### src/rtl/simon_core_arbiter.sv
// simon_core_arbiter: two-port round-robin front end sharing one SIMON 128/128 core with per-port shadow keys.
// Defining SIMON_ARB_WDOG_EN adds a newData-to-doneData watchdog that aborts stuck operations.
module simon_core_arbiter #(
  parameter int N           = 64,
  parameter int M           = 2,
  parameter int WDOG_CYCLES = 255
) (
  input  logic                  clk,
  input  logic                  nR,
  input  logic [1:0]            key_wr,
  input  logic [1:0][M*N-1:0]   key_in,
  input  logic [1:0]            req_valid,
  output logic [1:0]            req_ready,
  input  logic [1:0]            req_enc_dec,
  input  logic [1:0][2*N-1:0]   req_data,
  output logic [1:0]            rsp_valid,
  input  logic [1:0]            rsp_ready,
  output logic [1:0][2*N-1:0]   rsp_data,
  output logic [1:0]            rsp_err,
  output logic                  core_newKey,
  output logic                  core_newData,
  output logic                  core_readData,
  output logic                  core_enc_dec,
  output logic [M*N-1:0]        core_key,
  output logic [2*N-1:0]        core_plain,
  input  logic                  core_ldKey,
  input  logic                  core_ldData,
  input  logic                  core_doneKey,
  input  logic                  core_doneData,
  input  logic [2*N-1:0]        core_cipher
);
  typedef enum logic [2:0] {
    IDLE, GRANT, KEY_LD, KEY_WT, DATA_LD, DATA_WT, READ
`ifdef SIMON_ARB_WDOG_EN
    , ABORT
`endif
  } state_t;
  state_t state_q, state_d;
  logic [1:0] pending_q, pending_d, mode_q, mode_d, rsp_valid_q, rsp_valid_d, sched;
  logic [1:0][2*N-1:0] buf_q, buf_d, rsp_data_q, rsp_data_d;
  logic [1:0][M*N-1:0] shadow_q, shadow_d;
  logic owner_q, owner_d, owner_valid_q, owner_valid_d, last_grant_q, last_grant_d;
  logic grant_q, grant_d, stale_q, stale_d;
`ifdef SIMON_ARB_WDOG_EN
  localparam int WW = $clog2(WDOG_CYCLES + 1);
  logic [WW-1:0] wdog_q, wdog_d;
  logic [1:0] rsp_err_q, rsp_err_d;
  assign rsp_err = rsp_err_q;
`else
  assign rsp_err = '0;
`endif
  assign sched        = pending_q & ~rsp_valid_q;
  assign req_ready    = ~pending_q & ~rsp_valid_q;
  assign rsp_valid    = rsp_valid_q;
  assign rsp_data     = rsp_data_q;
  assign core_key     = shadow_q[grant_q];
  assign core_plain   = buf_q[grant_q];
  assign core_enc_dec = mode_q[grant_q];
  always_comb begin
    state_d       = state_q;
    pending_d     = pending_q;
    mode_d        = mode_q;
    buf_d         = buf_q;
    shadow_d      = shadow_q;
    owner_d       = owner_q;
    owner_valid_d = owner_valid_q;
    last_grant_d  = last_grant_q;
    grant_d       = grant_q;
    stale_d       = stale_q;
    rsp_valid_d   = rsp_valid_q;
    rsp_data_d    = rsp_data_q;
    core_newKey   = 1'b0;
    core_newData  = 1'b0;
    core_readData = 1'b0;
`ifdef SIMON_ARB_WDOG_EN
    wdog_d        = wdog_q;
    rsp_err_d     = rsp_err_q;
`endif
    for (int i = 0; i < 2; i++) begin
      if (req_valid[i] && req_ready[i]) begin
        pending_d[i] = 1'b1;
        mode_d[i]    = req_enc_dec[i];
        buf_d[i]     = req_data[i];
      end
      if (rsp_valid_q[i] && rsp_ready[i]) begin
        pending_d[i]   = 1'b0;
        rsp_valid_d[i] = 1'b0;
`ifdef SIMON_ARB_WDOG_EN
        rsp_err_d[i]   = 1'b0;
`endif
      end
      if (key_wr[i]) begin
        shadow_d[i] = key_in[i];
        if (owner_q == i[0]) owner_valid_d = 1'b0;
      end
    end
    case (state_q)
      IDLE: state_d = |sched ? GRANT : IDLE;
      GRANT: begin
        grant_d      = &sched ? !last_grant_q : sched[1];
        last_grant_d = grant_d;
        stale_d      = 1'b0;
        state_d      = (owner_valid_d && owner_q == grant_d) ? DATA_LD : KEY_LD;
      end
      KEY_LD: if (core_ldKey) begin
        core_newKey = 1'b1;
        stale_d     = key_wr[grant_q];
        state_d     = KEY_WT;
      end
      // a shadow write during expansion means the core holds an outdated key
      KEY_WT: begin
        stale_d = stale_q | key_wr[grant_q];
        if (core_doneKey) begin
          owner_d       = grant_q;
          owner_valid_d = !(stale_q | key_wr[grant_q]);
          state_d       = DATA_LD;
        end
      end
      DATA_LD: if (core_ldData && core_doneKey) begin
        core_newData = 1'b1;
        state_d      = DATA_WT;
`ifdef SIMON_ARB_WDOG_EN
        wdog_d       = '0;
`endif
      end
      DATA_WT: begin
        if (core_doneData) state_d = READ;
`ifdef SIMON_ARB_WDOG_EN
        else if (wdog_q == WW'(WDOG_CYCLES - 2)) state_d = ABORT;
        else wdog_d = wdog_q + 1'b1;
`endif
      end
      READ: begin
        core_readData           = 1'b1;
        rsp_data_d[grant_q]     = core_cipher;
        rsp_valid_d[grant_q]    = 1'b1;
        state_d                 = IDLE;
      end
`ifdef SIMON_ARB_WDOG_EN
      ABORT: begin
        rsp_data_d[grant_q]  = '0;
        rsp_err_d[grant_q]   = 1'b1;
        rsp_valid_d[grant_q] = 1'b1;
        owner_valid_d        = 1'b0;
        state_d              = IDLE;
      end
`endif
      default: state_d = IDLE;
    endcase
  end
  always_ff @(posedge clk or negedge nR) begin
    if (!nR) begin
      state_q       <= IDLE;
      pending_q     <= '0;
      mode_q        <= '0;
      buf_q         <= '0;
      shadow_q      <= '0;
      owner_q       <= 1'b0;
      owner_valid_q <= 1'b0;
      last_grant_q  <= 1'b1;
      grant_q       <= 1'b0;
      stale_q       <= 1'b0;
      rsp_valid_q   <= '0;
      rsp_data_q    <= '0;
`ifdef SIMON_ARB_WDOG_EN
      wdog_q        <= '0;
      rsp_err_q     <= '0;
`endif
    end else begin
      state_q       <= state_d;
      pending_q     <= pending_d;
      mode_q        <= mode_d;
      buf_q         <= buf_d;
      shadow_q      <= shadow_d;
      owner_q       <= owner_d;
      owner_valid_q <= owner_valid_d;
      last_grant_q  <= last_grant_d;
      grant_q       <= grant_d;
      stale_q       <= stale_d;
      rsp_valid_q   <= rsp_valid_d;
      rsp_data_q    <= rsp_data_d;
`ifdef SIMON_ARB_WDOG_EN
      wdog_q        <= wdog_d;
      rsp_err_q     <= rsp_err_d;
`endif
    end
  end
endmodule

### config.mk
export PLATFORM = ihp-sg13g2
export DESIGN_NAME = simon_core_arbiter
export DESIGN_NICKNAME = d
export VERILOG_FILES = /design/src/rtl/simon_core_arbiter.sv
export SDC_FILE = /design/constraint.sdc
export NUM_CORES = 1
export LEC_CHECK = 0
export BUFFER_PORTS_ARGS = -buffer_cell sg13g2_buf_4
export CAP_MARGIN = 25
export CELL_PAD_IN_SITES_DETAIL_PLACEMENT = 0
export CELL_PAD_IN_SITES_GLOBAL_PLACEMENT = 1
export CORE_ASPECT_RATIO = 1.75
export CORE_MARGIN = 20
export CORE_UTILIZATION = 24
export DETAILED_ROUTE_END_ITERATION = 12
export MAX_ROUTING_LAYER = Metal4
export PLACE_DENSITY_LB_ADDON = 0.25
export SKIP_LAST_GASP = 1
export SLEW_MARGIN = 20
export SYNTH_ARGS = -nofsm -noshare
export SYNTH_HDL_FRONTEND = slang
export SYNTH_SLANG_ARGS = --single-unit
### constraint.sdc
create_clock -name clk -period 1.3 [get_ports clk]
set_clock_uncertainty 0.2 [all_clocks]
set_input_delay 0.065 -clock clk [delete_from_list [all_inputs] [get_ports clk]]
set_output_delay 0.065 -clock clk [all_outputs]
set_load 0.02 [all_outputs]
### ihp-sg13g2_excerpts/config.mk
# Some lines of ihp-sg13g2/config.mk
# The design's config.mk overrides what is set with ?=.
export DONT_USE_CELLS += \
sg13g2_lgcp_1 \
sg13g2_sighold \
sg13g2_slgcp_1 \
sg13g2_dfrbp_2
export CORE_MARGIN ?= 17.5
export PLACE_DENSITY ?= 0.65
export MIN_ROUTING_LAYER    ?= Metal2
export MAX_ROUTING_LAYER    ?= Metal5
### ihp-sg13g2_excerpts/tech.lef
# Some lines of ihp-sg13g2/lef/sg13g2_tech.lef
LAYER Metal1
  TYPE ROUTING ;
  DIRECTION HORIZONTAL ;
  PITCH 0.42 ;
  WIDTH 0.16 ;
END Metal1
LAYER Metal2
  TYPE ROUTING ;
  DIRECTION VERTICAL ;
  PITCH 0.48 ;
  WIDTH 0.20 ;
END Metal2
LAYER Metal3
  TYPE ROUTING ;
  DIRECTION HORIZONTAL ;
  PITCH 0.42 ;
  WIDTH 0.20 ;
END Metal3
LAYER Metal4
  TYPE ROUTING ;
  DIRECTION VERTICAL ;
  PITCH 0.48 ;
  WIDTH 0.20 ;
END Metal4
LAYER Metal5
  TYPE ROUTING ;
  DIRECTION HORIZONTAL ;
  PITCH 0.42 ;
  WIDTH 0.20 ;
END Metal5
# Some lines of ihp-sg13g2/lef/sg13g2_stdcell.lef
SITE CoreSite
  CLASS CORE ;
  SIZE 0.48 BY 3.78 ;
END CoreSite
### ihp-sg13g2_excerpts/setRC.tcl
# Some lines of ihp-sg13g2/setRC.tcl
# Resistance in kohm and capacitance in pF, per um of wire. Final timing uses extracted values instead.
set_layer_rc -layer Metal2 -resistance 2.53519E-03 -capacitance 1.69121E-04
set_layer_rc -layer Metal3 -resistance 1.54329E-03 -capacitance 1.82832E-04
set_layer_rc -layer Metal4 -resistance 6.31424E-04 -capacitance 1.66454E-04
set_layer_rc -layer Metal5 -resistance 6.84051E-04 -capacitance 8.57431E-05
set_wire_rc -signal -resistance 2.07259E-03 -capacitance 1.73072E-04
set_wire_rc -clock -resistance 2.48603E-03 -capacitance 1.44812E-04
### ihp-sg13g2_excerpts/cells.lib
/* An excerpt, not the whole library; the values are those that the flow read. Cells: for some kinds
   of gate, the type with the most total area after synthesis (run 1). It also covers part of the
   worst setup path after synthesis (run 1). Delay tables are given for some arcs of that path, cut
   to the rows and columns near its slews and loads. Of an arc's conditions, only those that set its
   delay on the path are kept. The other tables are samples, cut to their first index points.
   Everything else is left out. */
/* ihp-sg13g2/lib/sg13g2_stdcell_typ_1p20V_25C.lib */
library (sg13g2_stdcell_typ_1p20V_25C) {
  delay_model : table_lookup;
  capacitive_load_unit (1,pf);
  leakage_power_unit : "1pW";
  time_unit : "1ns";
  voltage_unit : "1V";
  nom_temperature : 25;
  nom_voltage : 1.2;
  operating_conditions (sg13g2_stdcell_typ_1p20V_25C) {
    process : 1;
    temperature : 25;
    voltage : 1.2;
  }
  lu_table_template (TIMING_DELAY_7x7ds1) {
    variable_1 : input_net_transition;
    variable_2 : total_output_net_capacitance;
  }
  power_lut_template (passive_POWER_7x1ds1) {
    variable_1 : input_transition_time;
  }
  cell (sg13g2_buf_16) {
    area : 45.36;
    cell_leakage_power : 1385.39;
    pin (X) {
      direction : "output";
      function : "A";
      max_capacitance : 4.8;
      timing () {
        related_pin : "A";
        timing_sense : positive_unate;
        timing_type : combinational;
        cell_rise (TIMING_DELAY_7x7ds1) {
          index_1 ("0.0186, 0.0966, 0.174");
          index_2 ("0.001, 0.3744, 0.624");
          values ( \
            "0.0559696, 0.129942, 0.174003", \
            "0.09361, 0.168776, 0.212744", \
            "0.118026, 0.195208, 0.238981" \
          );
        }
      }
    }
    pin (A) {
      direction : "input";
      capacitance : 0.0170499;
    }
  }
  cell (sg13g2_dfrbpq_1) {
    area : 48.9888;
    cell_leakage_power : 510.516;
    pin (Q) {
      direction : "output";
      function : "IQ";
      max_capacitance : 0.3;
      timing () {
        related_pin : "CLK";
        timing_sense : non_unate;
        timing_type : rising_edge;
        cell_rise (TIMING_DELAY_7x7ds1) {
          index_1 ("0.0186, 0.0966, 0.174");
          index_2 ("0.001, 0.0234, 0.039");
          values ( \
            "0.156312, 0.221556, 0.264872", \
            "0.193883, 0.259702, 0.303134", \
            "0.219552, 0.28525, 0.328671" \
          );
        }
      }
    }
    pin (CLK) {
      direction : "input";
      capacitance : 0.00276968;
      internal_power () {
        rise_power (passive_POWER_7x1ds1) {
          index_1 ("0.0186, 0.0966, 0.174");
          values ( \
            "0.0110468, 0.0106605, 0.0106869" \
          );
        }
      }
    }
    pin (D) {
      direction : "input";
      capacitance : 0.00141962;
    }
    pin (RESET_B) {
      direction : "input";
      capacitance : 0.00508666;
    }
    ff (IQ,IQN) {
      clear : "RESET_B'";
      clocked_on : "CLK";
      next_state : "D";
    }
  }
  cell (sg13g2_inv_8) {
    area : 18.144;
    pin (Y) {
      direction : "output";
      function : "!(A)";
      max_capacitance : 2.4;
      timing () {
        related_pin : "A";
        timing_sense : negative_unate;
        timing_type : combinational;
        cell_fall (TIMING_DELAY_7x7ds1) {
          index_1 ("0.0186, 0.0966");
          index_2 ("0.001, 0.1872");
          values ( \
            "0.0159371, 0.0723144", \
            "0.0310848, 0.117886" \
          );
        }
      }
    }
    pin (A) {
      direction : "input";
      capacitance : 0.0224507;
    }
  }
  cell (sg13g2_mux2_1) {
    area : 18.144;
    cell_leakage_power : 246.339;
    pin (X) {
      direction : "output";
      function : "(!S*A0)+(S*A1)";
      max_capacitance : 0.3;
      timing () {
        related_pin : "S";
        timing_sense : negative_unate;
        timing_type : combinational;
        when : "(A0 * !A1)";
        cell_fall (TIMING_DELAY_7x7ds1) {
          index_1 ("0.0186, 0.0966, 0.174");
          index_2 ("0.001, 0.0234");
          values ( \
            "0.138607, 0.204684", \
            "0.171992, 0.237997", \
            "0.193266, 0.259153" \
          );
        }
      }
    }
    pin (A0) {
      direction : "input";
      capacitance : 0.00278055;
    }
    pin (A1) {
      direction : "input";
      capacitance : 0.00288461;
    }
    pin (S) {
      direction : "input";
      capacitance : 0.00505031;
    }
  }
  cell (sg13g2_nor2b_2) {
    area : 12.7008;
    pin (Y) {
      direction : "output";
      function : "!(A+!B_N)";
      max_capacitance : 0.6;
      timing () {
        related_pin : "B_N";
        timing_sense : positive_unate;
        timing_type : combinational;
        cell_rise (TIMING_DELAY_7x7ds1) {
          index_1 ("0.174, 0.3294");
          index_2 ("0.001, 0.0468");
          values ( \
            "0.14183, 0.278166", \
            "0.178896, 0.316831" \
          );
        }
      }
    }
    pin (A) {
      direction : "input";
      capacitance : 0.00567165;
    }
    pin (B_N) {
      direction : "input";
      capacitance : 0.00268047;
    }
  }
  cell (sg13g2_nor3_2) {
    area : 16.3296;
    pin (Y) {
      direction : "output";
      function : "!(A+B+C)";
      max_capacitance : 0.6;
      timing () {
        related_pin : "A";
        timing_sense : negative_unate;
        timing_type : combinational;
        cell_rise (TIMING_DELAY_7x7ds1) {
          index_1 ("0.0186, 0.0966");
          index_2 ("0.001, 0.0468");
          values ( \
            "0.0698204, 0.274513", \
            "0.0948904, 0.301871" \
          );
        }
      }
    }
    pin (A) {
      direction : "input";
      capacitance : 0.00575969;
    }
    pin (B) {
      direction : "input";
      capacitance : 0.0057518;
    }
    pin (C) {
      direction : "input";
      capacitance : 0.00557185;
    }
  }
}
# Cells and area after synthesis (run 1), for the excerpt's cell types
[synth_cell_usage]
columns = ["cell_type", "n", "area_um2"]
rows = [
  ["dfrbpq_1", 782, 38309.2],
  ["mux2_1", 1032, 18724.6],
  ["buf_16", 13, 589.7],
  ["inv_8", 1, 18.1],
  ["nor3_2", 1, 16.3],
  ["nor2b_2", 1, 12.7],
  ["types not in the excerpt (23)", 176, 1961.4],
  ["all cells", 2006, 59632.1],
]

# Slew, load and delay along the worst setup path after synthesis (run 1)
# No wires, ideal clock.
[synth_path_start]
kind = "flip-flop to flip-flop"
launch_clock_arrival_ns = 0.0000
[synth_arcs]
columns = ["cell_type", "arc", "edges", "in_slew_ns", "fanout", "load_cap_pF", "cell_delay_ns", "out_arrival_ns"]
rows = [
  ["dfrbpq_1", "CLK -> Q", "rise -> rise", 0.0000, 1, 0.0087, 0.1698, 0.1698],
  ["buf_8", "A -> X", "rise -> rise", 0.0467, 10, 0.0502, 0.0889, 0.2586],
  ["inv_8", "A -> Y", "rise -> fall", 0.0393, 5, 0.0176, 0.0257, 0.2843],
  ["nor3_2", "A -> Y", "fall -> rise", 0.0166, 4, 0.0284, 0.1916, 0.4760],
  ["nor2b_2", "B_N -> Y", "rise -> rise", 0.2106, 1, 0.0087, 0.1736, 0.6496],
  ["buf_8", "A -> X", "rise -> rise", 0.0589, 5, 0.0608, 0.0990, 0.7485],
  ["buf_16", "A -> X", "rise -> rise", 0.0448, 8, 0.1387, 0.0960, 0.8445],
  ["buf_16", "A -> X", "rise -> rise", 0.0489, 10, 0.0510, 0.0805, 0.9251],
  ["mux2_1", "S -> X", "rise -> fall", 0.0279, 1, 0.0014, 0.1438, 1.0689],
]
[synth_capture]
arrival_time_ns = 1.0689
t_required_ns = 0.9779
slack_ns = -0.0910

==> run metrics, run 1 <==
H-tree depth 4; synthesized instance count 2,006; max-fanout violation count 1; share of layout cells above drive strength 1 31.0%; Slew @ Worst Pin 308 ps; Rows 173; filler instances 13,300; routability cong. 0.848; CP max FO 8; max frequency 629 MHz; Area Overhead vs Synth 89.1%; failing checks max-fanout violations, negative setup slack; sequential fraction of the synthesis area 64.2%; Die Y 699 um; Placed Instance Area 0.0800 sq mm; total congestion overflow 0; worst skew pair latency 370 ps; post-synth top area cell dfrbpq_1; core footprint 0.246 sq mm; Final Cell Area 0.113 sq mm; nets 5,783; final slew viol count 0; CP Buf/Inv Count 7; DRT iter0 DRCs 1,297; Synth Area per Inst 29.7 sq um; Yosys reg bits 782; Well Taps 0; Fin. Hold Viols 0; Overall Power 109 mW; YS warnings 1; Reg clk slew, reported paths 30 ps; gr usage total 12.1%; setup TNS after final layout -101,520 ps; Arr. time, crit path 1650 ps; # DRC 0; Rel. slew slack 87.7%; CTS Buf Count 115; Worst path max stage delay 230 ps; largest net degree at the start of global routing 17; hpwl dp 166,000 um; die width 417 um; initial antenna violation count 3; Worst Path Required 1360 ps; Initial Util 24.2%; status complete, but fails checks; Max clock buf depth 3; max cap viols 0; Util after Layout 45.8%; cell family with the largest share of critical-path delay buffers and inverters; Hold WC Path Type input pin to register; num ports 1,176; critical path type register to register; Synth top area share 64.2%; flop-to-flop setup slack -290 ps; Final WS setup -290 ps; Tmin final 1590 ps; Tcrit/Tclk final 122%; wirelength, routed 216,000 um; CTS root buf buf_16; Cell Chain, Critical Path inv_8 > nor3_2 > buf_8 > buf_8 > nor2b_2 > buf_8 > buf_16 > buf_4 > buf_8 > mux2_1; Setup crit end kind register; RSZ-0062 raised after global routing true; clock sinks 782; non-filler cells, final 5,145; Slowest-stage cell, CP dfrbpq_1; most frequent CP cell buf_8; Post-Syn Area 0.0596 sq mm; router iterations before antenna repair 5; top_reg_cell synth dfrbpq_1; synth unique cells 29; Final setup viols 859; total number of vias 28,300; Placed Cells 3,460; worst vdd ir 25.6 mV; Avg WL per Cell 41.9 um; Lkg Pwr 9800 nW; main area contributors after synthesis dfrbpq_1, mux2_1, buf_16; DIE AREA 0.292 sq mm; Power Dens Cells 970 mW/mm^2; first-pass GRT wire length 276,000 um; Port Buf Inserts 1,173; Startpoint Class register; Vias/cell 5.50; antenna viol nets, final 0; CTS tree done; vias in the first global route 28,400
## layer usage
metal / vias to the layer above / GRT usage [%] / routed length (um)
Metal3: 448 / 14.5 / 97000
Metal4: 0 / 0.273 / 4620
Metal1: 14100 / - / -
Metal2: 13700 / 20.9 / 114000
Metal5: - / - / 0
## logic make-up after synthesis
family	Yosys count	share of synthesized area (%)
flip-flops	782	64.2
multiplexers	1032	31.4
AND/OR/NAND/NOR	33	0.505
other	1	0.0122
AO/OA/AOI/OAI	20	0.319
XOR/XNOR	2	0.0487
buffers and inverters	136	3.47
## state kept, by name (all words and copies together), names as in the netlist
name / count
stale_q: 1
owner_q: 1
last_grant_q: 1
pending_q: 2
shadow_q: 256
state_q: 3
owner_valid_q: 1
grant_q: 1
mode_q: 2
rsp_data: 256
buf_q: 256
rsp_valid: 2
## layout make-up
type / count / area [sq um] / area share, %
clock inverters: 1 / 7.26 / 0.00643
tie cells: 2 / 14.5 / 0.0129
flip-flops and latches: 782 / 38300 / 34.0
clock buffers: 129 / 5850 / 5.19
inverters: 8 / 61.7 / 0.0547
repair buffers: 3133 / 49300 / 43.7
diodes: 3 / 16.3 / 0.0145
multi-input cells: 1087 / 19300 / 17.1
## report_power, final
part	switching [mW]	internal [mW]	total, mW
logic	16.0	23.7	39.7
clock network	7.69	14.4	22.1
registers	3.35	44.3	47.6
total	27.0	82.4	109
## per-stage QoR
step,setup slack (ps),hold slack (ps)
2_1_floorplan,-85.1,-61.2
3_3_place_gp,-350,21.2
3_5_place_dp,-599,22.1
4_1_cts,-400,-445
5_1_grt,-478,-1.09
6_report,-290,104
## worst paths after layout
check,start,end,cells past startpoint
min,key_in[23],shadow_q[23],3
max in group asynchronous,nR,shadow_q[38],7
min reg2reg,last_grant_q,last_grant_q,2
min in group asynchronous,nR,buf_q[100],4
max,state_q[1],rsp_data[53],10
max reg2reg,state_q[1],rsp_data[53],10
## repair_timing
item | in CTS | in global routing
hold buffers | 722 | 799
resized for setup | 118 | 74
pin swaps | 1 | 0
endpoints found under the hold margin | 921 | 590
endpoints found under the setup margin | 650 | 709
setup buffers | 18 | 19
## cell usage after synthesis (6+ instances only)
cell,count
nand2b_1,7
buf_8,21
nor2_1,6
buf_2,59
buf_1,16
mux2_1,1032
buf_16,13
dfrbpq_1,782
buf_4,19
a21oi_1,13
inv_1,6
## cells in the final DEF (no fill, tap or decap), drive strengths merged
cell type	count
buf	1741
mux2	1032
or3	1
nor2	6
a21o	1
nand2b	7
a21oi	13
dfrbpq	782
xnor2	1
nor2b	4
xor2	1
a221oi	1
tielo	2
o21ai	5
inv	9
nand2	4
and2	2
antennanp	3
nor4	1
dlygate4sd3	1521
nor3	6
or2	1
nand3b	1
## worst min-delay path: cells and delay by family
kind | cells | cell delay [ps]
multiplexers | 1 | 110
buffers and inverters | 2 | 460
Power figures use the tool's default switching activity.
==> run 2, diff against run 1 <==
--- a/config.mk
+++ b/config.mk
@@ -13,7 +13,6 @@
 export CORE_MARGIN = 20
 export CORE_UTILIZATION = 24
 export DETAILED_ROUTE_END_ITERATION = 12
-export MAX_ROUTING_LAYER = Metal4
 export PLACE_DENSITY_LB_ADDON = 0.25
 export SKIP_LAST_GASP = 1
 export SLEW_MARGIN = 20
==> run 2 against run 1 <==
Effect of this change: the run still ends with max-fanout violations, negative setup slack unresolved; sequential power barely moved; utilization rose by 0.088 points; design area rose by 0.19%; clock power barely moved; first-iteration DRC count fell by 1.2%; count of clock-buffer cells in the layout did not move; via count fell by 0.24%; global-route usage fell by 3.3 points; final cell count rose by 0.17%; register-to-register slack barely moved.
==> run metrics, run 2 (synthesized netlist as in run 1, its figures left out) <==
Arr. time, crit path 1660 ps (about the same); Avg WL per Cell 41.9 um (about the same); total number of vias 28,300 (-0.24%); Reg clk slew, reported paths 30 ps (about the same); Power Dens Cells 969 mW/mm^2 (-0.16%); max cap viols 0 (unchanged); critical path type register to register; R2R Path End rsp_data[53]; Worst path max stage delay 230 ps (about the same); antenna viol nets, final 0 (unchanged); Well Taps 0 (unchanged); die width 417 um (unchanged); DIE AREA 0.292 sq mm (unchanged); CTS root buf buf_16; Setup crit end kind register; first-pass GRT wire length 274,000 um (-0.83%); worst skew pair latency 370 ps (about the same); R2R Path Start state_q[1]; Slew @ Worst Pin 307 ps (-0.838 ps); failing checks max-fanout violations, negative setup slack; CTS tree done; total congestion overflow 0 (unchanged); Tcrit/Tclk final 123% (+0.46 points); non-filler cells, final 5,154 (+0.17%); Register-to-Register Path Depth 10 (unchanged); largest net degree at the start of global routing 17 (unchanged); Routed Metal3 length 96,700 um (-0.38%); final slew viol count 0 (unchanged); # DRC 0 (unchanged); max frequency 627 MHz (-0.37%); hpwl dp 166,000 um (unchanged); max-fanout violation count 1 (unchanged); cell family with the largest share of critical-path delay buffers and inverters; Cell Chain, Critical Path inv_8 > nor3_2 > buf_8 > buf_8 > nor2b_2 > buf_8 > buf_16 > buf_4 > buf_8 > mux2_1; Lkg Pwr 9790 nW (about the same); min-delay src req_data[42]; Rel. slew slack 87.7% (about the same); clock sinks 782 (unchanged); DRT iter0 DRCs 1,281 (-1.2%); hold endpoint buf_q[42]; flop-to-flop setup slack -300 ps (about the same); num ports 1,176 (unchanged); Die Y 699 um (unchanged); Final WS setup -296 ps (-5.96 ps); gr usage total 8.77% (-3.3 points); CP Buf/Inv Count 7 (unchanged); Metal4 WL 4320 um (-6.4%); Area Overhead vs Synth 89.5%; RSZ-0062 raised after global routing true; commonest non-fill, non-tap cell in the layout dlygate4sd3_1; Fin. Hold Viols 0 (unchanged); setup TNS after final layout -102,210 ps (-688 ps); share of layout cells above drive strength 1 31.0% (-0.047 points); CP max FO 8 (unchanged); WHS Path Cells 3 (unchanged); Vias/cell 5.48 (-0.42%); Max clock buf depth 3 (unchanged); Rows 173 (unchanged); sequential cell area 0.0383 sq mm (unchanged); Tmin final 1600 ps (+5.96 ps); vias in the first global route 28,000 (-1.4%); routability cong. 0.668 (-21%); initial antenna violation count 3 (unchanged); pre-CTS WS -599 ps (unchanged); Multi-input gate area 0.0193 sq mm (unchanged); nets 5,794 (+0.19%); Worst Path Required 1360 ps (about the same); Metal2 wire length 115,000 um (+0.67%); Port Buf Inserts 1,173 (unchanged); Placed Cells 3,460 (unchanged); H-tree depth 4 (unchanged); wirelength, routed 216,000 um (+0.12%); router iterations before antenna repair 5 (unchanged); core footprint 0.246 sq mm (unchanged); filler instances 13,300 (-0.090%); Fin Hold WS 102 ps (-2.22 ps); Initial Util 24.2% (unchanged); Hold WC Path Type input pin to register; CTS Buf Count 115 (unchanged); Final setup viols 871 (+1.4%); worst vdd ir 28.0 mV (+9.3%); DR top layer Metal5; Startpoint Class register; status complete, but fails checks; most frequent CP cell buf_8; Slowest-stage cell, CP dfrbpq_1; commonest non-fill, non-tap cells in the layout dlygate4sd3_1, buf_4, mux2_1, dfrbpq_1, buf_16
## run 2: power by group
part	switching, mW	internal (mW)
sequential	3.35	44.3
clock	7.72	14.4
combinational	15.9	23.8
## run 2: worst max path at each step
stage	cells after the start	slack (ps)	end	start
after floorplan	8	-90	rsp_data[100]	state_q[2]
after global placement	8	-350	rsp_data[154]	state_q[1]
after detailed placement	9	-600	rsp_data[53]	state_q[1]
after CTS	6	-400	core_key[99]	grant_q
after global routing	6	-490	core_key[99]	grant_q
final	10	-300	rsp_data[53]	state_q[1]
## run 2: layout make-up
type,instances,area share (%)
Antenna cell,1,0.00482
Clock buffer,129,5.18
Clock inverter,1,0.00642
Inverter,8,0.0546
Multi-Input combinational cell,1087,17.1
Sequential cell,782,33.9
Tie cell,2,0.0128
Timing Repair Buffer,3144,43.8
## run 2: per-stage QoR
| step | power (mW) | area, sq um | utilization (%) |
|---|---|---|---|
| 2_1_floorplan | 62.9 | 59900 | - |
| 3_3_place_gp | 81.1 | 80000 | 32.5 |
| 3_5_place_dp | 81.1 | 80000 | 32.5 |
| 4_1_cts | 107 | 99000 | 40.2 |
| 5_1_grt | 113 | 113000 | 45.9 |
| 6_report | 109 | 113000 | 45.9 |
## run 2: repair_timing
action                                  in CTS  in global routing
pin swaps                                    1                  1
endpoints found under the setup margin     650                702
hold buffers                               722                810
cloned                                       0                  0
endpoints found under the hold margin      921                574
gates resized for setup                    118                 82
setup buffers                               18                 19
## run 2: worst min-delay path: stages
cell           delay (ps)
dlygate4sd3_1         380
buf_4                  80
mux2_1                100
## run 2: routing by layer
| metal | vias up | global-route usage [%] |
|---|---|---|
| Metal4 | 8 | 0.239 |
| Metal3 | 423 | 14.4 |
| Metal1 | 14200 | - |
| Metal5 | - | 0 |
| Metal2 | 13700 | 21.0 |
==> run 3, diff against run 2 <==
--- a/config.mk
+++ b/config.mk
@@ -5,6 +5,7 @@
 export SDC_FILE = /design/constraint.sdc
 export NUM_CORES = 1
 export LEC_CHECK = 0
+export ABC_AREA = 1
 export BUFFER_PORTS_ARGS = -buffer_cell sg13g2_buf_4
 export CAP_MARGIN = 25
 export CELL_PAD_IN_SITES_DETAIL_PLACEMENT = 0
==> run 3 against run 2 <==
Effect of this change: the run still ends with max-fanout violations, negative setup slack unresolved; clock power barely moved; final cell count rose by 16%; largest power group unchanged; non-clock buffer count rose by 22; total power rose by 1.1%; utilization fell by 1.6 points; register-to-register slack improved by 90 ps.
==> run metrics, run 3 <==
gr usage total 8.76% (-0.015 points); Die Y 713 um (+1.9%); wirelength, routed 217,000 um (+0.58%); Synth Area per Inst 21.8 sq um (-27%); Area Overhead vs Synth 83.5%; Max clock buf depth 3 (unchanged); top_reg_cell synth dfrbpq_1; Rel. slew slack 85.8% (-1.9 points); first-pass GRT wire length 288,000 um (+5.4%); main area contributors after synthesis dfrbpq_1, mux2_1, o21ai_1; Fin Hold WS 77.4 ps (-24.1 ps); num ports 1,176 (unchanged); Avg WL per Cell 36.4 um (-13%); failing checks max-fanout violations, negative setup slack; Setup crit end kind register; total number of vias 31,600 (+12%); Power Dens Cells 972 mW/mm^2 (+0.33%); Startpoint Class input pin; router iterations before antenna repair 5 (unchanged); Reg power frac 43.2% (-0.3 points); setup TNS after final layout -78,800 ps (+23,410 ps); Tmin final 1700 ps (+108 ps); count leader, synth dfrbpq_1; CP max FO 8 (unchanged); share of layout cells above drive strength 1 30.0% (-0.95 points); CTS tree done; routability cong. 0.661 (-1.0%); Placed Instance Area 0.0822 sq mm (+2.8%); max-fanout violation count 1 (unchanged); YS warnings 1 (unchanged); vias in the first global route 32,300 (+15%); Tcrit/Tclk final 131% (+8.3 points); Vias/cell 5.30 (-3.4%); Arr. time, crit path 1760 ps (+100 ps); worst vdd ir 28.3 mV (+1.1%); Final Cell Area 0.114 sq mm (+0.78%); critical path type input pin to register; antenna viol nets, final 0 (unchanged); internal power 81.4 mW (-1.3%); Yosys reg bits 782 (unchanged); Slew @ Worst Pin 356 ps (+48.1 ps); commonest non-fill, non-tap cells in the layout dlygate4sd3_1, buf_4, dfrbpq_1, o21ai_1, mux2_1; Initial Util 24.2% (-0.074 points); worst skew pair latency 380 ps (about the same); # DRC 0 (unchanged); post-synth top area cell dfrbpq_1; filler instances 14,500 (+9.5%); Net Sw Power 29.3 mW (+8.4%); status complete, but fails checks; Lkg Pwr 10,300 nW (+5.5%); hpwl dp 169,000 um (+1.9%); Well Taps 0 (unchanged); sequential cell area 0.0383 sq mm (about the same); clock sinks 782 (unchanged); max frequency 587 MHz (-6.3%); H-tree depth 4 (unchanged); DRT iter0 DRCs 1,308 (+2.1%); ANT cells 0 (-1); Post-Syn Area 0.0621 sq mm (+4.1%); Reg clk slew, reported paths 30 ps (about the same); Fin. Hold Viols 0 (unchanged); Overall Power 111 mW (+1.1%); Worst Path Required 1360 ps (about the same); list of most frequent post-synthesis cells dfrbpq_1, o21ai_1, mux2_1; CTS root buf buf_16; total congestion overflow 0 (unchanged); synth unique cells 25 (-14%); DIE AREA 0.302 sq mm (+3.8%); initial antenna violation count 2 (-1); Multi-input gate area 0.0187 sq mm (-2.8%); Port Buf Inserts 1,173 (unchanged); Rows 177 (+2.3%); Hold WC Path Type input pin to register; CTS Buf Count 115 (unchanged); Gate power share 36.9% (+0.6 points); Synth top area share 61.7% (-2.5 points); largest net degree at the start of global routing 17 (unchanged); max cap viols 0 (unchanged); final slew viol count 0 (unchanged); synthesized instance count 2,848 (+42%); nets 6,603 (+14%); RSZ-0062 raised after global routing true; core footprint 0.257 sq mm (+4.4%); die width 424 um (+1.8%); Clock power frac 19.9% (-0.3 points); Final setup viols 604 (-31%); Sw Ratio 26.5% (+1.8 points); sequential fraction of the synthesis area 61.7% (-2.5 points); Final WS setup -404 ps (-108 ps); commonest non-fill, non-tap cell in the layout dlygate4sd3_1
## run 3: cell types whose count changed in the layout (fill, tap and decap cells not counted), sizes merged, moves of 2 or more
cell         previous run  this run
nand2                   4       532
o21ai                   5       524
mux2                 1032       515
inv                     9       275
buf                  1741      1845
dlygate4sd3          1532      1450
a21oi                  13         5
nand2b                  7         0
nand3                   0         7
nor2                    6        10
nor3                    6         9
nor2b                   4         2
## run 3: through the flow
step	std cells	utilization, %	setup WS, ps
after floorplan	2849	-	40.0
final	5962	44.3	-404
after global routing	5962	44.3	-520
after CTS	5413	40.8	-426
after detailed placement	4344	32.0	-209
after global placement	4340	32.0	-56.2
## run 3: kinds of logic after synthesis
family          count (synthesis)  synth area share (%)
flops                         782                  61.7
compound gates                530                  7.75
other cells                     1                0.0117
simple gates                  563                  7.12
buf+inv                       457                  8.34
mux                           515                  15.1
## run 3: worst max-delay path: stages
cell           delay (ps)
buf_4                  70
dlygate4sd3_1         600
buf_8                 180
buf_2                 130
buf_1                 200
nand2_1                80
o21ai_1                50
dlygate4sd3_1         380
## run 3: per-layer routing
metal / global-route usage, % / routed length (um) / share of wire, % / vias up
Metal5: 0 / 7 / 0.0032 / -
Metal4: 0.342 / 4520 / 2.1 / 2
Metal3: 14.6 / 99300 / 46 / 415
Metal2: 20.6 / 113000 / 52 / 14800
Metal1: - / - / - / 16300
## run 3: repair_timing
item / CTS / global route
pin swaps: 92 / 6
hold buffers: 904 / 546
setup buffers: 38 / 3
endpoints found under the hold margin: 971 / 429
gates resized for setup: 194 / 8
endpoints found under the setup margin: 400 / 577
## run 3: worst paths after layout
kind	startpoint	to	slack, ps	cells after the start
max in group asynchronous	nR	buf_q[41]	200	5
max	key_wr[0]	shadow_q[44]	-400	8
min in group asynchronous	nR	rsp_data[255]	280	4
min	key_in[96]	shadow_q[96]	80	4
min reg2reg	rsp_data[234]	rsp_data[234]	90	2
max reg2reg	state_q[2]	state_q[2]	-210	14
## run 3: power by group through the flow
stage	Combinational (mW)	Clock, mW	Sequential (mW)
floorplan	15.1	0	49.0
global placement	35.3	0	47.9
detailed placement	35.3	0	47.9
CTS	39.7	22.3	47.7
global route	43.3	23.2	48.4
finish	40.9	22.0	47.8
## run 3: area by class of cell
cell class,instances,share of cell area (%)
Multi-Input combinational cell,1608,16.5
Clock buffer,129,5.14
Timing Repair Buffer,3166,43.4
Tie cell,2,0.0127
Clock inverter,1,0.00637
Inverter,274,1.33
Sequential cell,782,33.6
